**config.mk**
```make
export PLATFORM = ihp-sg13g2
export DESIGN_NAME = id_stage_pipe
export DESIGN_NICKNAME = d
export VERILOG_FILES = /design/src/rtl/id_stage_pipe.sv
export SDC_FILE = /design/constraint.sdc
export NUM_CORES = 2
export LEC_CHECK = 0
export BUFFER_PORTS_ARGS = -buffer_cell sg13g2_buf_2
export CORE_MARGIN = 24
export CORE_UTILIZATION = 55
export CTS_CLUSTER_SIZE = 6
export DETAILED_ROUTE_END_ITERATION = 12
export PLACE_DENSITY_LB_ADDON = 0.2
export SETUP_SLACK_MARGIN = 0.3
export SLEW_MARGIN = 20
export SYNTH_ARGS = -nofsm -noshare
export SYNTH_HDL_FRONTEND = slang
export SYNTH_SLANG_ARGS = --single-unit
```
**constraint.sdc**
```tcl
create_clock -name clk -period 2.8 [get_ports clk]
set_input_delay 0.28 -clock clk [delete_from_list [all_inputs] [get_ports clk]]
set_output_delay 0.28 -clock clk [all_outputs]
set_load 0.005 [all_outputs]
```
**src/rtl/id_stage_pipe.sv**
```systemverilog
// id_stage_pipe: decode stage of a five-stage MIPS pipeline.
//
// The stage holds the register file and selects each source operand from
// the E/M forwarding paths, the write-back port or the array. Branches and
// jumps resolve here. A load still pending in E stalls any instruction that
// reads its destination. The ID/EX register is a one-entry valid/ready
// buffer.
//
// Handshake rules, on both sides: a transfer happens on a rising edge where
// valid && ready. The input side accepts only when there is no stall and
// the output slot is empty or is draining this cycle.
//
// Ports:
//   clk, reset                     clock, synchronous active-low reset
//   in_valid/in_ready              IF/ID handshake
//   in_ir, in_pc4                  instruction word and its PC+4
//   w_we, w_addr, w_data           register-file write-back port
//   fe_*, fm_*                     E- and M-stage forwarding sources
//   e_pend, e_pend_addr            E-stage result not yet available
//   out_valid/out_ready            ID/EX handshake
//   out_ir..out_imm                registered decode bundle
//   redirect, redirect_pc          taken control transfer (combinational)
module id_stage_pipe #(
  parameter int XLEN   = 32,
  parameter int NREG   = 32,
  parameter int BYPASS = 1,
  localparam int AW    = $clog2(NREG)
) (
  input  logic            clk,
  input  logic            reset,
  input  logic            in_valid,
  output logic            in_ready,
  input  logic [31:0]     in_ir,
  input  logic [XLEN-1:0] in_pc4,
  input  logic            w_we,
  input  logic [AW-1:0]   w_addr,
  input  logic [XLEN-1:0] w_data,
  input  logic            fe_valid,
  input  logic [AW-1:0]   fe_addr,
  input  logic [XLEN-1:0] fe_data,
  input  logic            fm_valid,
  input  logic [AW-1:0]   fm_addr,
  input  logic [XLEN-1:0] fm_data,
  input  logic            e_pend,
  input  logic [AW-1:0]   e_pend_addr,
  output logic            out_valid,
  input  logic            out_ready,
  output logic [31:0]     out_ir,
  output logic [XLEN-1:0] out_pc4,
  output logic [XLEN-1:0] out_rs,
  output logic [XLEN-1:0] out_rt,
  output logic [XLEN-1:0] out_imm,
  output logic            redirect,
  output logic [XLEN-1:0] redirect_pc
);

  logic [XLEN-1:0] rf_q [NREG];

  logic [5:0]      op;
  logic [5:0]      funct;
  logic [4:0]      rs_f;
  logic [4:0]      rt_f;
  logic [AW-1:0]   rs_a;
  logic [AW-1:0]   rt_a;
  logic [XLEN-1:0] rs_val;
  logic [XLEN-1:0] rt_val;
  logic [XLEN-1:0] imm_d;
  logic [XLEN-1:0] imm_sext;
  logic [XLEN-1:0] target;
  logic            taken;
  logic            reads_rs;
  logic            reads_rt;
  logic            stall;
  logic            fire;

  logic            out_valid_q;
  logic [31:0]     out_ir_q;
  logic [XLEN-1:0] out_pc4_q;
  logic [XLEN-1:0] out_rs_q;
  logic [XLEN-1:0] out_rt_q;
  logic [XLEN-1:0] out_imm_q;

  assign op    = in_ir[31:26];
  assign funct = in_ir[5:0];
  assign rs_f  = in_ir[25:21];
  assign rt_f  = in_ir[20:16];
  assign rs_a  = rs_f[AW-1:0];
  assign rt_a  = rt_f[AW-1:0];

  // Youngest producer wins: E, then M, then the value being written back.
  function automatic logic [XLEN-1:0] pick_operand(
    input logic [AW-1:0]   a,
    input logic [XLEN-1:0] arr_val
  );
    if (a == '0)                                   return '0;
    else if (fe_valid && fe_addr == a)             return fe_data;
    else if (fm_valid && fm_addr == a)             return fm_data;
    else if ((BYPASS != 0) && w_we && w_addr == a) return w_data;
    else                                           return arr_val;
  endfunction

  always_comb begin
    rs_val = pick_operand(rs_a, rf_q[rs_a]);
    rt_val = pick_operand(rt_a, rf_q[rt_a]);
  end

  // Source usage decides which pending load must hold the instruction back.
  always_comb begin
    reads_rs = !(op == 6'h02 || op == 6'h03 || op == 6'h0f);
    reads_rt = (op == 6'h00) || (op == 6'h04) || (op == 6'h05) ||
               (op >= 6'h28 && op <= 6'h2b);
    stall    = e_pend && (e_pend_addr != '0) &&
               ((reads_rs && e_pend_addr == rs_a) ||
                (reads_rt && e_pend_addr == rt_a));
  end

  always_comb begin
    imm_sext = {{(XLEN-16){in_ir[15]}}, in_ir[15:0]};
    if (op >= 6'h0c && op <= 6'h0e)
      imm_d = {{(XLEN-16){1'b0}}, in_ir[15:0]};
    else if (op == 6'h0f)
      imm_d = {{(XLEN-32){1'b0}}, in_ir[15:0], 16'h0000};
    else
      imm_d = imm_sext;
  end

  // Branch conditions use the forwarded operands, so no external flags.
  always_comb begin
    taken  = 1'b0;
    target = in_pc4 + {imm_sext[XLEN-3:0], 2'b00};
    unique case (op)
      6'h00: if (funct == 6'h08) begin
               taken  = 1'b1;
               target = rs_val;
             end
      6'h01: begin
               if (rt_f == 5'd0)      taken = rs_val[XLEN-1];
               else if (rt_f == 5'd1) taken = !rs_val[XLEN-1];
             end
      6'h02, 6'h03: begin
               taken  = 1'b1;
               target = {in_pc4[XLEN-1:28], in_ir[25:0], 2'b00};
             end
      6'h04: taken = (rs_val == rt_val);
      6'h05: taken = (rs_val != rt_val);
      6'h06: taken = rs_val[XLEN-1] || (rs_val == '0);
      6'h07: taken = !rs_val[XLEN-1] && (rs_val != '0);
      default: taken = 1'b0;
    endcase
  end

  // reset gates in_ready, so fire and redirect are also quiet in reset.
  assign in_ready    = reset && !stall && (!out_valid_q || out_ready);
  assign fire        = in_valid && in_ready;
  assign redirect    = fire && taken;
  assign redirect_pc = redirect ? target : '0;

  always_ff @(posedge clk) begin
    if (!reset) begin
      for (int i = 0; i < NREG; i++) rf_q[i] <= '0;
    end else if (w_we && w_addr != '0) begin
      rf_q[w_addr] <= w_data;
    end
  end

  // When nothing fires but the consumer is taking the current entry, the
  // slot empties; the stale bundle is left in place as a don't-care.
  always_ff @(posedge clk) begin
    if (!reset) begin
      out_valid_q <= 1'b0;
      out_ir_q    <= '0;
      out_pc4_q   <= '0;
      out_rs_q    <= '0;
      out_rt_q    <= '0;
      out_imm_q   <= '0;
    end else if (fire) begin
      out_valid_q <= 1'b1;
      out_ir_q    <= in_ir;
      out_pc4_q   <= in_pc4;
      out_rs_q    <= rs_val;
      out_rt_q    <= rt_val;
      out_imm_q   <= imm_d;
    end else if (out_ready) begin
      out_valid_q <= 1'b0;
    end
  end

  assign out_valid = out_valid_q;
  assign out_ir    = out_ir_q;
  assign out_pc4   = out_pc4_q;
  assign out_rs    = out_rs_q;
  assign out_rt    = out_rt_q;
  assign out_imm   = out_imm_q;

endmodule

```
==> summary.txt <==
Timing
  – Setup total negative slack: -27450 ps
  – Slew headroom: 0.617
  – Setup WS post-layout: -1110 ps
  – Worst Tran Pin Value: between 900 and 1000 ps
  – Setup violations, final: 34
  – Worst hold slack: about 110 ps
  – Slew Viols, Final: 0
  – Max-fanout violation count: 1
  – Fin crit period: around 3900 ps
  – RSZ-0062 raised after global routing: yes
  – Peak Freq: around 260 MHz
  – Hold Fails Final Rpt: 0
  – Worst Clk Skew: about 19 ps
  – Final worst path period share: 1.40

Die
  – Tapcells: 0
  – Core Box Area: about 240000 sq um
  – Io pins: 383
  – Height of the die: between 500 and 600 um
  – Rows: about 130
  – Die X: 536 um
  – Starting Density: 0.555
  – Die area: ~290000 sq um

Yosys
  – Warnings from Yosys: 1
  – Mapped Area: between 100000 and 150000 sq um
  – Distinct cells, synth: 40
  – Main synth FF type: dfrbpq_1
  – Mapped Cells: approximately 8000
  – Post-Syn Area per Cell: around 17 sq um
  – Register area share after synthesis: 0.431
  – FF+latch count, synth: 1153

Pwr
  – Leak Pwr: about 5600 nW
  – Power Dens Cells: 277 nW/um^2
  – Worst vdd ir: 15.1 mV

Clock tree
  – Total CTS buffers: 242
  – H-tree lvl count: 5
  – CTS clk-pin slew, worst paths: approximately 30 ps
  – CTS tree: built
  – Worst-case clock buffer depth: 4
  – Clk sinks: between 1000 and 1500
  – Worst-Skew Late Latency: 460 ps
  – Root Buffer: buf_16

Global routing
  – GRT Total Usage: 0.188
  – Initial antenna violation count: 2
  – Largest net degree at the start of global routing: 17
  – Global-route wire length before repair: approximately 600000 um
  – Vias in the first global route: around 69000
  – Grt total ovfl: 0

Route
  – Total number of vias: roughly 73000
  – WL final: 434000 um
  – DRC: 0
  – Via/cell ratio: 6.75
  – First-pass DRT Iterations: 5
  – DR WL/cell: 40.1 um
  – Final ANT Viol Nets: 0
  – Drt initial violations: between 7000 and 8000

Setup path
  – Crit start category: primary input
  – Max incr delay on CP: between 200 and 300 ps
  – Crit end category: register
  – Crit-path max FO: 8
  – Crit path kind: primary input to register
  – Most numerous cell on the critical path: buf_1
  – Slowest cell on the critical path: or4_1
  – Critical Path RT: roughly 3100 ps
  – Crit path arrival time: approximately 4200 ps

Placed design
  – GPL Wtd Cong: between 0.6 and 0.7
  – Number of I/O port buffers: between 300 and 400
  – Post-DP HPWL: about 350000 um

Finish
  – Most common cell after layout, fill and taps aside: nand2_1
  – # nets final: between 10000 and 15000
  – Synthesis-to-layout area growth: 25.7%
  – Commonest cells after routing, fill and taps aside: nand2_1, buf_1, o21ai_1
  – Sequential cell area: roughly 57000 sq um
  – Filler Cells Inserted: 10692
  – Fraction of layout instances using a drive strength above 1: 0.127
  – Multi-input gate area: about 63000 sq um

Status
  – Failing checks: fanout limit, setup timing
  – Outcome: finished with violations

Hold path
  – Path category of the worst min-delay check: primary input to register

Job
  – Max-Cap Viols: 0
[synthesized netlist by cell type, types with 74 or more instances]
library cell / n / share of area
buf_2: 99 / 0.0069
nand3_1: 168 / 0.012
buf_8: 131 / 0.024
nor4_1: 74 / 0.0061
o21ai_1: 1228 / 0.085
mux4_1: 412 / 0.12
mux2_1: 195 / 0.027
dfrbpq_1: 1153 / 0.43
buf_4: 105 / 0.012
a22oi_1: 122 / 0.010
nor3_1: 121 / 0.0084
nand2b_1: 92 / 0.0064
inv_1: 98 / 0.0041
a221oi_1: 117 / 0.013
a21oi_1: 243 / 0.017
buf_1: 632 / 0.035
nor2_1: 322 / 0.018
nand2_1: 2124 / 0.12
[power by group]
part | switching, W | internal, W
logic | 0.00250 | 0.00193
clock network | 0.00593 | 0.0126
registers | 0.000101 | 0.0226
total | 0.00853 | 0.0371
[area by class of cell]
class | instances | area share
multi-input combinational | 5677 | 0.385
tie | 1153 | 0.0508
clock inverter | 2 | 0.0000992
timing repair buffer | 2484 | 0.151
inverter | 101 | 0.00337
antenna | 1 | 0.0000331
sequential | 1153 | 0.343
clock buffer | 243 | 0.0669
[stage by stage]
| step | utilization | instance area, sq um | setup WS (ps) | cells | total power [W] |
|---|---|---|---|---|---|
| after detailed placement | 0.645 | 152000 | -1000 | 10472 | 0.0270 |
| final | 0.698 | 165000 | -1110 | 10814 | 0.0457 |
| after CTS | 0.697 | 164000 | -780 | 10806 | 0.0453 |
| after global routing | 0.698 | 165000 | -1030 | 10813 | 0.0463 |
| after floorplan | - | 139000 | 203 | 9065 | 0.0253 |
| after global placement | 0.645 | 152000 | -939 | 10471 | 0.0269 |
[repair_timing]
action / 4_1_cts / 5_1_grt
cloned: 0 / 0
pin swaps: 9 / 9
setup buffers: 32 / 6
endpoints found under the setup margin: 33 / 97
hold endpoints to repair: 64 / 1
gates resized for setup: 29 / 35
hold buffers: 57 / 1
[kinds of logic (layout without fill, tap and decap cells)]
family                 Yosys count  after routing  synth area share
AO/OA/AOI/OAI                 1760           1760             0.130
XOR/XNOR                        93             93            0.0103
buffers and inverters         1082           2830            0.0862
flip-flops                    1153           1153             0.431
multiplexers                   607            607             0.147
other                            1           1154         0.0000554
AND/OR/NAND/NOR               3217           3217             0.196
[sequential cells by signal (all words and copies together) (netlist names)]
signal	cells
out_pc4	32
out_valid	1
out_imm	32
out_ir	32
rf_q	992
out_rs	32
out_rt	32
[path summary, 6_finish.rpt]
kind               start  slack [ps]         end  depth (start not counted)
min reg2reg    out_rt[7]         300   out_rt[7]                          2
max reg2reg  rf_q[8][25]        -950  out_rt[25]                         37
min            in_ir[27]         110  out_ir[27]                          3
max            in_ir[16]       -1110  out_rt[25]                         41
[worst max-delay path: cells and delay by family]
| kind | cells | cell delay [ps] |
|---|---|---|
| buf+inv | 34 | 2900 |
| simple gates | 4 | 590 |
| compound gates | 3 | 450 |
[layer usage]
layer	global-route usage	vias to the layer above	share of wire	routed length, um
Metal4	0.0340	312	0.11	49500
Metal1	-	33467	-	-
Metal3	0.318	5055	0.47	202000
Metal5	0.00576	-	0.014	5980
Metal2	0.404	34182	0.41	176000
Power figures use the tool's default switching activity.
